**src/rtl/pc_sel_ctrl_pkg.sv**
```systemverilog
// Shared definitions for the next-PC controller: mux select codes,
// controller state encoding and the branch-condition helper.
package pc_sel_ctrl_pkg;

  // Next-PC mux select codes (input order of the external 4:1 mux)
  localparam logic [1:0] SEL_NEXT_INS = 2'b00;
  localparam logic [1:0] SEL_BRANCH   = 2'b01;
  localparam logic [1:0] SEL_JUMP     = 2'b10;
  localparam logic [1:0] SEL_ZERO     = 2'b11;

  // Controller state: BOOT only lasts the first cycle after reset
  typedef enum logic [1:0] {
    ST_BOOT = 2'b00,
    ST_RUN  = 2'b01,
    ST_HOLD = 2'b10
  } pc_state_e;

  // Conditional branch resolution for BEQ/BNE
  function automatic logic branch_taken(input logic is_beq,
                                        input logic is_bne,
                                        input logic rs_eq_rt);
    return (is_beq & rs_eq_rt) | (is_bne & ~rs_eq_rt);
  endfunction

endpackage

```
**src/rtl/pc_sel_ctrl_target_calc.sv**
```systemverilog
// Candidate next-PC address arithmetic (purely combinational, mod 2^32).
module pc_sel_ctrl_target_calc (
  input  logic [31:0] pc,
  input  logic [15:0] imm16,
  input  logic [25:0] instr_index,
  output logic [31:0] pc_add4,
  output logic [31:0] branch_target,
  output logic [31:0] jump_target
);

  logic [31:0] branch_offset;

  // Sequential, PC-relative and region-absolute targets
  always_comb begin
    pc_add4       = pc + 32'd4;
    branch_offset = {{14{imm16[15]}}, imm16, 2'b00};
    branch_target = pc_add4 + branch_offset;
    jump_target   = {pc_add4[31:28], instr_index, 2'b00};
  end

endmodule

```
**src/rtl/pc_sel_ctrl.sv**
```systemverilog
// Next-PC controller: owns the PC register, picks the next-PC mux input
// each cycle, registers the mux result and raises a one-cycle fetch flush
// after every redirect.
module pc_sel_ctrl
  import pc_sel_ctrl_pkg::*;
#(
  parameter logic [31:0] RESET_PC   = 32'h0000_0000,
  parameter logic [31:0] EXC_VECTOR = 32'h0000_0180
) (
  input  logic        clk,
  input  logic        rst_n,
  input  logic        stall,
  input  logic        imem_ready,
  input  logic        exc,
  input  logic        is_jump,
  input  logic        is_beq,
  input  logic        is_bne,
  input  logic        rs_eq_rt,
  input  logic [15:0] imm16,
  input  logic [25:0] instr_index,
  input  logic [31:0] npc,
  output logic [31:0] pc,
  output logic [31:0] pc_add4,
  output logic [31:0] branch_target,
  output logic [31:0] jump_target,
  output logic [31:0] exc_vector,
  output logic [1:0]  pc_sel,
  output logic        fetch_valid,
  output logic        flush
);

  pc_state_e state, state_next;
  logic      advance;

  pc_sel_ctrl_target_calc u_target_calc (
    .pc            (pc),
    .imm16         (imm16),
    .instr_index   (instr_index),
    .pc_add4       (pc_add4),
    .branch_target (branch_target),
    .jump_target   (jump_target)
  );

  assign exc_vector = EXC_VECTOR;

  // Select, advance and next-state decode; decode inputs only matter in RUN
  always_comb begin
    pc_sel      = SEL_NEXT_INS;
    state_next  = state;
    fetch_valid = 1'b0;
    advance     = 1'b0;

    if (exc) begin
      pc_sel = SEL_ZERO;
    end else if (state == ST_RUN) begin
      if (is_jump) begin
        pc_sel = SEL_JUMP;
      end else if (branch_taken(is_beq, is_bne, rs_eq_rt)) begin
        pc_sel = SEL_BRANCH;
      end
    end

    unique case (state)
      ST_BOOT: begin
        state_next = ST_RUN;
      end
      ST_RUN: begin
        fetch_valid = 1'b1;
        if (exc) begin
          advance    = 1'b1;
          state_next = ST_RUN;
        end else if (stall || !imem_ready) begin
          state_next = ST_HOLD;
        end else begin
          advance    = 1'b1;
          state_next = ST_RUN;
        end
      end
      ST_HOLD: begin
        fetch_valid = 1'b1;
        if (exc) begin
          advance    = 1'b1;
          state_next = ST_RUN;
        end else if (!stall && imem_ready) begin
          state_next = ST_RUN;
        end
      end
      default: begin
        state_next = ST_BOOT;
      end
    endcase
  end

  // State, PC and flush registers; PC stays word aligned
  always_ff @(posedge clk or negedge rst_n) begin
    if (!rst_n) begin
      state <= ST_BOOT;
      pc    <= RESET_PC;
      flush <= 1'b0;
    end else begin
      state <= state_next;
      flush <= advance && (pc_sel != SEL_NEXT_INS);
      if (advance) begin
        pc <= npc & ~32'h0000_0003;
      end
    end
  end

endmodule
```
**config.mk**
```make
export PLATFORM = asap7
export DESIGN_NAME = pc_sel_ctrl
export DESIGN_NICKNAME = d
export VERILOG_FILES = /design/src/rtl/pc_sel_ctrl_pkg.sv /design/src/rtl/pc_sel_ctrl_target_calc.sv /design/src/rtl/pc_sel_ctrl.sv
export SDC_FILE = /design/constraint.sdc
export NUM_CORES = 1
export LEC_CHECK = 0
export BUFFER_PORTS_ARGS = -buffer_cell BUFx2_ASAP7_75t_R
export CORE_MARGIN = 3
export CORE_UTILIZATION = 51
export CORNER = BC
export CTS_CLUSTER_DIAMETER = 50
export DETAILED_ROUTE_END_ITERATION = 10
export PLACE_DENSITY = 0.84
export SLEW_MARGIN = 20
export SYNTH_ARGS = -nofsm -noshare
export SYNTH_HDL_FRONTEND = slang
export SYNTH_SLANG_ARGS = --single-unit
```
**constraint.sdc**
```tcl
# times in ps, capacitances in fF
create_clock -name clk -period 420 [get_ports clk]
set_input_delay 21 -clock clk [delete_from_list [all_inputs] [get_ports clk]]
set_output_delay 21 -clock clk [all_outputs]
set_load 0.5 [all_outputs]
```
======== Word-level counts from Yosys, hierarchy flattened ========
Index checks and enable logic that the tools add are counted.
operators by class
  add/subtract/negate cells ............... 2
  equal/unequal tests ..................... 3
  multiplexer cells ....................... 14
  bitwise logic cells ..................... 4
  reductions and logical operators ........ 8
operators by type and width
  operator                                                          number
  32-bit by 3-bit adder with 32-bit output (second input constant)  1
  32-bit adder                                                      1
  2-bit 2-to-1 mux                                                  7
  2-bit case mux with 3 select lines                                1
  1-bit 2-to-1 mux                                                  5
  3-bit != test (second input constant)                             1
  1-bit AND                                                         2
  2-bit by 1-bit == test with 1-bit output (second input constant)  1
  2-bit == test (second input constant)                             1
  1-bit logical AND                                                 2
  1-bit logical NOT                                                 2
  2-bit logical NOT                                                 1
  1-bit case mux with 2 select lines                                1
  2-bit nonzero test                                                1
  2-bit OR reduction                                                1
  1-bit logical OR                                                  1
  1-bit inverter                                                    1
  1-bit bitwise OR                                                  1
storage, ports and cells
  register bits ........................... 33
  word-level logic and storage cells ...... 34

======== Logic depth before layout (Yosys ltp) ========
Gate-level depths: netlist (run 1).
  word-level depth ........................ 9
  depth in mapped cells ................... 15
  gate-level depth less buffers ........... 12

======== Cells and area by module ========
Synthesis (run 1) repeated with hierarchy kept, for this count alone.
unflattened totals
  cells, all modules ...................... 611
  area, all modules ....................... 73.235 µm²
modules (own cells, without submodules)
  module                   times used  cells an instance  area an instance (µm²)
  pc_sel_ctrl_target_calc  1           417                45.898
  pc_sel_ctrl              1           194                27.338

======== Worst setup path after synthesis (run 1) ========
Ideal clock, no wire load.
  path type ............................... flip-flop to output port
  start point ............................. reg pc[2]
  end point ............................... out branch_target[31]
  data arrival time ....................... 328.4 ps
  required time ........................... 399.0 ps
  slack ................................... 70.6 ps
  stages on the path, launching flop included .. 14
  path buffers ............................ 3
  cells stage by stage .................... DFFASRHQNx1 > BUFx4f > OR4x1 > BUFx2 > BUFx2 > OAI21x1 > AND2x4 > XNOR2x2 > OR5x1 > AO21x1 > OA211x2 > OAI21x1 > AO32x1 > XNOR2x2
between the ends
  word-level cells in the longest chain between the ends .. 2
ends and longest elaborated chain
  item                                      line                           RTL
  from (decl)                               pc_sel_ctrl.sv:22              output logic [31:0] pc,
  from (signal assigned)                    pc_sel_ctrl.sv:104             pc <= npc & ~32'h0000_0003;
  32-bit by 3-bit adder with 32-bit output  pc_sel_ctrl_target_calc.sv:15  pc_add4 = pc + 32'd4;
  named net pc_add4[10]                     pc_sel_ctrl.sv:23              output logic [31:0] pc_add4,
  32-bit adder                              pc_sel_ctrl_target_calc.sv:17  branch_target = pc_add4 + branch_offset;
  to (decl)                                 pc_sel_ctrl.sv:24              output logic [31:0] branch_target,
The timed path passes the listed nets, and every way through them passes these cells.

======== Final worst setup path (run 1) ========
  start point ............................. reg pc[5]
  end point ............................... out branch_target[29]
between the ends
  word-level cells in the longest chain between the ends .. 2
ends and longest elaborated chain
  item                                      line
  32-bit by 3-bit adder with 32-bit output  pc_sel_ctrl_target_calc.sv:15
  32-bit adder                              pc_sel_ctrl_target_calc.sv:17
No other way between the ends.

==> results.tsv, run 1 <==
stage	metric	value	unit
sta	min_period	411.2	ps
clock_tree	root_buffer	BUFx4	
logic_synthesis	synth_cell_types	53	
hold_path	holdPathEnd	pc[3]$_DFFE_PN0P_	
logic_synthesis	syn_inst	643	
drt	final_antenna_net_count	0	
drt	dr.first_iter.drc_count	115	
sta	fin_skew	2.215	ps
clock_tree	cts.sinks	33	
power_and_ir_drop	p_total	1711	uW
logic_synthesis	synth_area_leaders	DFFASRHQNx1, XNOR2x2, BUFx2	
logic_synthesis	ys_seq_area_frac	0.1663	
worst_setup_path	slowest_delay	52	ps
floorplan	die_h	18.14	um
final_layout	drive_above_1_share	0.4946	
floorplan	core_area	143.7	sq um
worst_setup_path	critical_path.startpoint_type	register	
drt	post-route-drc-count	0	
sta	fmax	2.432	GHz
clock_tree	cts.path.max_buffers	2	
sta	fin_ws	8.848	ps
power_and_ir_drop	sw_frac_of_total	0.4122	
global_routing	gr-total-overflow	0	
worst_setup_path	slowest_stage	DFFASRHQNx1	
logic_synthesis	yosysTopAreaCellShare	0.1663	
worst_setup_path	reg2reg_from	state[0]$_DFFE_PN0P_	
final_layout	nets	913	
drt	drt_pass1_iterations	4	
worst_setup_path	required	399	ps
logic_synthesis	ys_ff_latch	33	
power_and_ir_drop	irDropWorstVdd	3326	uV
drt	vias	6290	
hold_path	hp-start	npc[3]	
power_and_ir_drop	switchingPower	705.4	uW
logic_synthesis	avgSynthCellArea	0.1170	sq um
global_routing	grt_pass1_vias	5776	
sta	hold_viol_final	0	
logic_synthesis	async_flop_share	1.000	
placed_design	port_buffers	152	
worst_setup_path	r2r_setup_slack	200	ps
sta	slew_viol_final	0	
drt	wl_m2	650	um
worst_setup_path	crit_type	reg2out	
clock_tree	clk_pin_slew	15	ps
worst_setup_path	rr_worst_depth	6	
worst_setup_path	path_cells	OR4x2 > OR3x2 > BUFx4f > OR4x1 > AND2x4 > OR4x1 > OR4x1 > OA21x2 > AO21x2 > AND2x2 > OR3x2 > BUFx2	
drt	viasPerCell	6.859	
clock_tree	cts_inserted_buffers	5	
global_routing	grt_max_degree	34	
sta	max_slew_margin	0.5807	
logic_synthesis	yosys.area.top_type	DFFASRHQNx1	
sta	worst_pin_slew	134.2	ps
floorplan	start_util	0.5234	
sta	setup_viol	0	
drt	totalWireLength	2095	um
hold_path	hold_path_depth	3	
power_and_ir_drop	p_leak	0.05364	uW
drt	route.m3.wl	953	um
power_and_ir_drop	power_density	19150	nW/um^2
drt	wl_per_cell	2.285	um
floorplan	ios	247	
power_and_ir_drop	internal-power	1006	uW
logic_synthesis	synth_area	75.22	sq um
clock_tree	htreeDepth	2	
hold_path	hp-class	in2reg	
clock_tree	insertion_delay	40	ps
worst_setup_path	cp-end-kind	output pin	
final_layout	diodes	0	
logic_synthesis	ys_warn_count	1	
job	drv_cap	0	
floorplan	num_rows	44	
placed_design	gp_congestion	0.5553	
floorplan	die_w	18.14	um
placed_design	dp_hpwl	1797	um
power_and_ir_drop	power_frac_seq	0.149	
sta	whs	4.589	ps
status	status	complete, no violations	
drt	m4_length	308	um
sta	rsz0062_at_grt	true	
final_layout	areaGrowthSynthToFinish	18.82	%
worst_setup_path	crit_top_cell	OR4x1	
logic_synthesis	ys.flop_type	DFFASRHQNx1	
global_routing	grt_usage	0.07305	
power_and_ir_drop	p_comb_frac	0.805	
worst_setup_path	r2r-end	pc[29]$_DFFE_PN0P_	
worst_setup_path	worst-endpoint-arrival	390	ps
global_routing	grt_pass1_wl	3079	um
power_and_ir_drop	p_clk_frac	0.046	
clock_tree	cts_tree	built	
placed_design	place_ws	33.37	ps
sta	period_share	0.9789	
floorplan	die_area	329.2	sq um
worst_setup_path	cp_max_fo	5	
per-stage QoR:
stage | instances | area (sq um) | TNS, ps | util
finish | 917 | 89.38 | 0 | 0.6220
CTS | 907 | 88.18 | 0 | 0.6136
floorplan | 714 | 78.32 | 0 | -
detailed placement | 859 | 84.29 | 0 | 0.5865
global placement | 859 | 84.29 | 0 | 0.5865
global route | 917 | 89.38 | -0.2625 | 0.6220
worst max-delay path, delay by kind of cell, from the launching register on:
kind                   cells  cell delay, ps
buffers and inverters      2              32
AO/OA/AOI/OAI              2              42
flip-flops                 1              52
AND/OR/NAND/NOR            8             221
synth_stat cells, types with 3 or more instances:
| library cell | instances |
|---|---|
| BUFx6f | 7 |
| NOR2x1 | 48 |
| OR3x1 | 30 |
| XNOR2x2 | 60 |
| AND4x1 | 8 |
| AND2x2 | 26 |
| OR4x1 | 20 |
| AND5x1 | 5 |
| DFFASRHQNx1 | 33 |
| BUFx2 | 90 |
| INVx1 | 52 |
| XOR2x2 | 10 |
| AO32x1 | 6 |
| OR2x2 | 18 |
| NOR3x1 | 8 |
| OA21x2 | 17 |
| AND2x4 | 4 |
| AO22x1 | 7 |
| BUFx4f | 6 |
| OR5x1 | 7 |
| OA31x2 | 6 |
| AOI21x1 | 4 |
| AO31x2 | 4 |
| BUFx3 | 6 |
| AOI22x1 | 6 |
| NAND2x1 | 16 |
| NAND3x1 | 3 |
| OA211x2 | 9 |
| OR3x2 | 4 |
| MAJx2 | 5 |
| OAI21x1 | 14 |
| OR4x2 | 5 |
| AO221x1 | 4 |
| AO21x1 | 56 |
| AND3x1 | 16 |
per-layer routing:
metal / part of all wire / up-vias / global-route usage
M7: 0 / - / 0
M6: 0.00095 / 0 / 0.001119
M5: 0.085 / 10 / 0.03109
M4: 0.15 / 175 / 0.04600
M3: 0.45 / 425 / 0.1449
M2: 0.31 / 3238 / 0.1346
M1: - / 2442 / -
state kept, by name, indices dropped and copies added (netlist names):
name and cells:
state 2, pc 30, flush 1
worst max-delay path by stage:
stage                             from                 to  slack (ps)  cells after the start
finish               pc[5]$_DFFE_PN0P_  branch_target[29]           9                     12
global route         pc[5]$_DFFE_PN0P_  branch_target[31]        -0.3                     12
CTS                 pc[12]$_DFFE_PN0P_  branch_target[31]           1                     12
detailed placement   pc[2]$_DFFE_PN0P_  branch_target[29]          33                     11
global placement     pc[2]$_DFFE_PN0P_  branch_target[30]          35                     11
floorplan            pc[2]$_DFFE_PN0P_  branch_target[31]          71                     13
power by group through the flow:
stage          sequential [uW]  combinational, uW  clock (uW)
2_1_floorplan              231               1060           0
5_1_grt                    259               1450        83.5
3_5_place_dp               269               1330           0
4_1_cts                    256               1380        80.0
6_report                   255               1380        78.6
3_3_place_gp               268               1320           0
kinds of logic (layout without fill, tap and decap cells):
family	after synthesis	count (layout)	synth area share
buffers and inverters	165	280	0.1545
xor gates and xnor gates	72	72	0.1539
AOI/OAI and AO/OA	146	146	0.2309
other	2	73	0.001163
DFF	33	33	0.1663
adders and majority gates	6	6	0.01144
and+or+nand+nor	219	219	0.2818
layout by cell type (no fill, tap or decap), types with 18 or more instances in the layout:
| cell type | Yosys | routed |
|---|---|---|
| OR2x2 | 18 | 18 |
| NOR2x1 | 48 | 48 |
| TIELOx1 | 1 | 38 |
| OR3x1 | 30 | 28 |
| XNOR2x2 | 60 | 60 |
| AND2x2 | 26 | 25 |
| BUFx3 | 6 | 32 |
| INVx1 | 52 | 52 |
| OR4x1 | 20 | 19 |
| AO21x1 | 56 | 55 |
| BUFx2 | 90 | 185 |
| DFFASRHQNx1 | 33 | 33 |
| TIEHIx1 | 1 | 35 |
repair_timing:
item,CTS,global route
hold buffers,31,1
resized for setup,0,7
setup buffers,10,9
hold endpoints to repair,40,1
pin swaps,0,6
endpoints found under the setup margin,6,6
cell type report:
cell class	count	area [sq um]
Tie cell	73	3.193
Fill cell	867	54.33
Tap cell	88	2.566
Sequential cell	33	12.51
Timing Repair Buffer	220	16.77
Clock buffer	7	0.7582
Multi-Input combinational cell	443	51.25
Inverter	53	2.333
(Power assumes the default switching activity.)
==> run 2: changes to the inputs <==
--- a/config.mk
+++ b/config.mk
@@ -7,11 +7,10 @@
 export LEC_CHECK = 0
 export BUFFER_PORTS_ARGS = -buffer_cell BUFx2_ASAP7_75t_R
 export CORE_MARGIN = 3
-export CORE_UTILIZATION = 51
+export CORE_UTILIZATION = 35
 export CORNER = BC
 export CTS_CLUSTER_DIAMETER = 50
 export DETAILED_ROUTE_END_ITERATION = 10
-export PLACE_DENSITY = 0.84
 export SLEW_MARGIN = 20
 export SYNTH_ARGS = -nofsm -noshare
 export SYNTH_HDL_FRONTEND = slang
==> results.tsv, run 2 (same netlist as run 1, synthesis figures left out) <==
stage	metric	value	unit	change
sta	hold_viol_final	0		unchanged
clock_tree	cts.sinks	33		unchanged
sta	slew_viol_final	0		unchanged
worst_setup_path	path_cells	OR4x1 > OR3x1 > BUFx3 > OR3x2 > AND2x4 > AO222x2 > AND2x2 > AO222x2 > AO22x1 > OA21x2 > XNOR2x1 > BUFx2		was OR4x2 > OR3x2 > BUFx4f > OR4x1 > AND2x4 > OR4x1 > OR4x1 > OA21x2 > AO21x2 > AND2x2 > OR3x2 > BUFx2
final_layout	largest-register	pc		unchanged
final_layout	nets	912		was 913
final_layout	layout_commonest_cell	BUFx2		unchanged
status	status	complete, no violations		unchanged
floorplan	ios	247		unchanged
floorplan	die_h	20.66	um	was 18.14 um
sta	period_share	0.9828		was 0.9789
floorplan	die_area	426.8	sq um	was 329.2 sq um
drt	dr.first_iter.drc_count	192		was 115
final_layout	fillers	1198		was 867
worst_setup_path	cp_max_fo	17		was 5
placed_design	gp_congestion	0.5335		was 0.5553
global_routing	grt_usage	0.05813		was 0.07305
sta	rsz0062_at_grt	true		unchanged
worst_setup_path	r2r-end	pc[4]$_DFFE_PN0P_		was pc[29]$_DFFE_PN0P_
hold_path	hold_path_depth	3		unchanged
drt	final_antenna_net_count	0		unchanged
final_layout	drive_above_1_share	0.4915		was 0.4946
worst_setup_path	critical_path.startpoint_type	register		unchanged
clock_tree	clk_pin_slew	15	ps	about the same
sta	worst_pin_slew	151.4	ps	was 134.2 ps
clock_tree	cts_inserted_buffers	5		unchanged
worst_setup_path	crit_type	reg2out		unchanged
final_layout	areaGrowthSynthToFinish	19.02	%	was 18.82%
worst_setup_path	crit_top_cell	AO222x2		was OR4x1
worst_setup_path	required	399	ps	about the same
clock_tree	cts_tree	built		unchanged
final_layout	diodes	0		unchanged
floorplan	start_util	0.3592		was 0.5234
final_layout	multi_input_area	51.16	sq um	was 51.25 sq um
final_layout	final_area	89.52	sq um	was 89.38 sq um
clock_tree	htreeDepth	2		unchanged
hold_path	hp-start	npc[3]		unchanged
power_and_ir_drop	power_density	19170	nW/um^2	was 19,150 nW/um^2
sta	fmax	2.423	GHz	was 2.432 GHz
global_routing	grt_max_degree	60		was 34
clock_tree	cts.path.max_buffers	2		unchanged
sta	fin_skew	1.840	ps	was 2.215 ps
worst_setup_path	r2r_setup_slack	200	ps	about the same
worst_setup_path	slowest_stage	DFFASRHQNx1		unchanged
worst_setup_path	cp-end-kind	output pin		unchanged
placed_design	port_buffers	152		unchanged
final_layout	layout_common_cells	BUFx2, XNOR2x2, AO21x1		unchanged
job	drv_cap	0		unchanged
placed_design	place_area	84.70	sq um	was 84.29 sq um
final_layout	top_regs	pc: 30 flops, state: 2 flops, flush: 1 flops		unchanged
drt	viasPerCell	6.696		was 6.859
worst_setup_path	reg2reg_from	state[0]$_DFFE_PN0P_		unchanged
worst_setup_path	worstSetupStartpoint	pc[12]$_DFFE_PN0P_		was pc[5]$_DFFE_PN0P_
drt	wl_per_cell	2.335	um	was 2.285 um
drt	drt_pass1_iterations	3		was 4
global_routing	grt_pass1_vias	5708		was 5,776
floorplan	core_area	209.4	sq um	was 143.7 sq um
global_routing	grt_pass1_wl	3188	um	was 3079 um
hold_path	hp-class	in2reg		unchanged
drt	post-route-drc-count	0		unchanged
worst_setup_path	slowest_delay	49	ps	was 52 ps
placed_design	dp.cells	877		was 859
worst_setup_path	rr_worst_depth	6		unchanged
global_routing	gr-total-overflow	0		unchanged
power_and_ir_drop	irDropWorstVdd	3575	uV	was 3326 uV
final_layout	regArea	12.51	sq um	unchanged
final_layout	largest_reg_flops	30		unchanged
final_layout	fin_cells	934		was 917
clock_tree	root_buffer	BUFx4		unchanged
power_and_ir_drop	p_leak	0.05278	uW	was 0.05364 uW
placed_design	dp_hpwl	1868	um	was 1797 um
hold_path	holdPathEnd	pc[3]$_DFFE_PN0P_		unchanged
sta	setup_viol	0		unchanged
drt	vias	6254		was 6,290
sta	max_slew_margin	0.5268		was 0.5807
final_layout	utilization	0.4275		was 0.6220
drt	totalWireLength	2181	um	was 2095 um
sta	min_period	412.8	ps	was 411.2 ps
worst_setup_path	worst-endpoint-arrival	392	ps	was 390 ps
clock_tree	insertion_delay	40	ps	about the same
power_and_ir_drop	p_total	1716	uW	was 1711 uW
floorplan	num_rows	53		was 44
floorplan	die_w	20.66	um	was 18.14 um
[run 2: cell types whose count changed in the layout (fill, tap and decap cells not counted)]
cell	before	now
AND2x4	5	4
BUFx3	32	35
OR3x1	28	29
OR3x2	6	5
AO21x2	2	1
BUFx6f	3	0
BUFx4f	1	0
AND2x2	25	26
AO21x1	55	56
[run 2: metrics by stage]
stage | hold WS, ps | setup slack, ps | setup TNS (ps)
after detailed placement | 36.04 | 35.63 | 0
after floorplan | 4.097 | 70.62 | 0
final | 3.608 | 7.220 | 0
after global placement | 35.91 | 35.68 | 0
after global routing | 2.052 | -5.762 | -5.762
after CTS | 2.874 | 0.7775 | 0
[run 2: metal layers]
metal  global-route usage  vias up  wire (um)
M1                      -     2440          -
M2                 0.1133     3310        769
M3                 0.1110      334        978
M4                0.03180      154        242
M5                0.02838       16        188
M6               0.001118        0          2
M7                      0        -          0
[run 2: worst max-delay path by stage]
| stage | cells past startpoint | slack [ps] | end |
|---|---|---|---|
| 2_1_floorplan | 13 | 71 | branch_target[31] |
| 3_3_place_gp | 12 | 36 | branch_target[30] |
| 3_5_place_dp | 12 | 36 | branch_target[30] |
| 4_1_cts | 14 | 0.8 | branch_target[30] |
| 5_1_grt | 12 | -6 | branch_target[30] |
| 6_report | 12 | 7 | branch_target[30] |
[run 2: repair_timing]
item,in CTS,in global routing
hold buffers,32,0
pin swaps,0,5
setup buffers,6,12
gates resized for setup,0,3
endpoints found under the setup margin,6,6
hold endpoints to repair,46,0
[run 2: where the power goes]
group          leakage [uW]  internal [uW]  total, uW  switching, uW
clock              0.000576           42.1       78.8           36.7
combinational        0.0484            780       1390            605
sequential          0.00379            187        252           64.8
total                0.0528           1010       1720            707
[run 2: critical path: cells and delay by family (launching register included)]
kind	cells	cell delay, ps
simple gates	5	135
compound gates	4	110
flops	1	49
buf+inv	2	37
xor+xnor	1	14
[run 2: layout make-up]
type / count / share of cell area
multi-input combinational: 443 / 0.5715
sequential: 33 / 0.1397
timing repair buffer: 219 / 0.1840
tie: 73 / 0.03567
inverter: 53 / 0.02606
tap: 106 / 0.03453
clock buffer: 7 / 0.008469
==> run 3: changes to the inputs <==
--- a/config.mk
+++ b/config.mk
@@ -6,6 +6,7 @@
 export NUM_CORES = 1
 export LEC_CHECK = 0
 export BUFFER_PORTS_ARGS = -buffer_cell BUFx2_ASAP7_75t_R
+export CORE_ASPECT_RATIO = 0.5
 export CORE_MARGIN = 3
 export CORE_UTILIZATION = 35
 export CORNER = BC
==> results.tsv, run 3 (same netlist as run 1, synthesis figures left out) <==
stage	metric	value	unit	change
status	status	complete, no violations		unchanged
floorplan	die_area	437.5	sq um	was 426.8 sq um
final_layout	final_area	90.86	sq um	was 89.52 sq um
final_layout	areaGrowthSynthToFinish	20.80	%	was 19.02%
worst_setup_path	critical_path.startpoint_type	register		unchanged
global_routing	grt_pass1_wl	3313	um	was 3188 um
floorplan	die_h	16.37	um	was 20.66 um
worst_setup_path	r2r_setup_slack	180	ps	was 200 ps
worst_setup_path	rr_worst_depth	6		unchanged
sta	worst_pin_slew	180.5	ps	was 151.4 ps
final_layout	largest-register	pc		unchanged
drt	final_antenna_net_count	0		unchanged
clock_tree	cts.sinks	33		unchanged
drt	wl_per_cell	2.478	um	was 2.335 um
clock_tree	htreeDepth	2		unchanged
sta	min_period	411.5	ps	was 412.8 ps
clock_tree	insertion_delay	41	ps	was 40 ps
drt	dr.first_iter.drc_count	118		was 192
drt	route.m3.wl	1064	um	was 978 um
final_layout	multi_input_area	51.34	sq um	was 51.16 sq um
drt	vias	6454		was 6,254
hold_path	hp-start	npc[26]		was npc[3]
final_layout	utilization	0.4398		was 0.4275
drt	post-route-drc-count	0		unchanged
drt	viasPerCell	6.985		was 6.696
global_routing	grt_max_degree	58		was 60
sta	fin_skew	2.275	ps	was 1.840 ps
sta	rsz0062_at_grt	true		unchanged
floorplan	ios	247		unchanged
drt	totalWireLength	2290	um	was 2181 um
clock_tree	cts_tree	built		unchanged
floorplan	core_area	206.6	sq um	was 209.4 sq um
final_layout	largest_reg_flops	30		unchanged
power_and_ir_drop	irDropWorstVdd	4733	uV	was 3575 uV
power_and_ir_drop	power_density	19600	nW/um^2	was 19,170 nW/um^2
global_routing	gr-total-overflow	0		unchanged
final_layout	layout_common_cells	BUFx2, XNOR2x2, AO21x1		unchanged
clock_tree	cts_inserted_buffers	5		unchanged
final_layout	diodes	0		unchanged
final_layout	fillers	1173		was 1,198
placed_design	place_area	83.85	sq um	was 84.70 sq um
floorplan	num_rows	37		was 53
power_and_ir_drop	p_leak	0.05539	uW	was 0.05278 uW
drt	drt_pass1_iterations	4		was 3
worst_setup_path	reg2reg_from	state[0]$_DFFE_PN0P_		unchanged
final_layout	layout_commonest_cell	BUFx2		unchanged
global_routing	grt_usage	0.05919		was 0.05813
clock_tree	root_buffer	BUFx4		unchanged
final_layout	top_regs	pc: 30 flops, state: 2 flops, flush: 1 flops		unchanged
floorplan	start_util	0.3641		was 0.3592
drt	m4_length	261	um	was 242 um
sta	setup_viol	0		unchanged
drt	wl_m2	709	um	was 769 um
global_routing	grt_pass1_vias	6061		was 5,708
worst_setup_path	cp-end-kind	output pin		unchanged
hold_path	hp-class	in2reg		unchanged
worst_setup_path	r2r-end	pc[25]$_DFFE_PN0P_		was pc[4]$_DFFE_PN0P_
worst_setup_path	required	399	ps	about the same
placed_design	gp_congestion	0.5620		was 0.5335
sta	slew_viol_final	0		unchanged
floorplan	die_w	26.73	um	was 20.66 um
placed_design	dp_hpwl	1929	um	was 1868 um
placed_design	port_buffers	152		unchanged
sta	fmax	2.430	GHz	was 2.423 GHz
sta	period_share	0.9797		was 0.9828
hold_path	holdPathEnd	pc[26]$_DFFE_PN0P_		was pc[3]$_DFFE_PN0P_
worst_setup_path	crit_type	reg2out		unchanged
sta	max_slew_margin	0.4360		was 0.5268
final_layout	drive_above_1_share	0.5059		was 0.4915
job	drv_cap	0		unchanged
sta	hold_viol_final	0		unchanged
worst_setup_path	cp_max_fo	4		was 17
clock_tree	cts.path.max_buffers	2		unchanged
worst_setup_path	worst-endpoint-arrival	390	ps	was 392 ps
final_layout	nets	933		was 912
clock_tree	clk_pin_slew	17	ps	was 15 ps
hold_path	hold_path_depth	3		unchanged
final_layout	regArea	12.51	sq um	unchanged
==> run 3: power by group <==
group	internal (uW)	total (uW)	leakage, uW	switching (uW)
Clock	61.9	107	0.000902	45.3
Sequential	187	251	0.00379	64.4
Combinational	798	1420	0.0507	625
==> run 3: per-layer routing <==
layer	GRT usage	up-vias	part of all wire
M1	-	2485	-
M2	0.1040	3392	0.31
M3	0.1205	390	0.46
M4	0.03029	173	0.11
M5	0.03491	12	0.11
M6	0.0006833	2	0.00044
M7	0	-	0
==> run 3: through the flow <==
stage          hold slack (ps)  worst slack, ps  total power [uW]  cells  TNS [ps]
6_report                 2.077            8.516              1781    924         0
3_5_place_dp             36.00            31.97              1624    846         0
4_1_cts                 0.9137           -2.533              1762    895    -4.955
2_1_floorplan            4.097            70.62              1290    714         0
3_3_place_gp             35.84            33.58              1618    846         0
5_1_grt                0.09056           -1.700              1870    924    -2.998
==> run 3: what timing repair did <==
action | CTS | global route
setup endpoints to repair | 7 | 7
pin swaps | 2 | 16
setup buffers | 9 | 25
gates cloned | 0 | 1
resized for setup | 2 | 5
hold endpoints to repair | 44 | 3
hold buffers | 32 | 3
==> run 3: worst max path at each step <==
stage	from	endpoint
finish	pc[6]$_DFFE_PN0P_	branch_target[29]
global route	pc[2]$_DFFE_PN0P_	branch_target[30]
CTS	pc[12]$_DFFE_PN0P_	branch_target[30]
detailed placement	pc[5]$_DFFE_PN0P_	branch_target[30]
global placement	pc[5]$_DFFE_PN0P_	branch_target[31]
floorplan	pc[2]$_DFFE_PN0P_	branch_target[31]
==> run 3: area by class of cell <==
type,count,area share
multi-input cells,444,0.5650
tie cells,73,0.03514
flip-flops and latches,33,0.1377
inverters,53,0.02567
clock buffers,7,0.01075
well taps,74,0.02375
clock inverters,1,0.0009628
repair buffers,239,0.2011
==> run 3: critical path, cell delays in order, from the launching register on <==
cell and delay [ps]:
DFFASRHQNx1 48, BUFx3 18, OR5x1 38, OR3x2 32, OA211x2 27, OR4x2 36
OR4x1 28, OR4x1 27, OA21x2 19, AO21x2 20, AND2x2 16, OR3x2 23
BUFx2 14
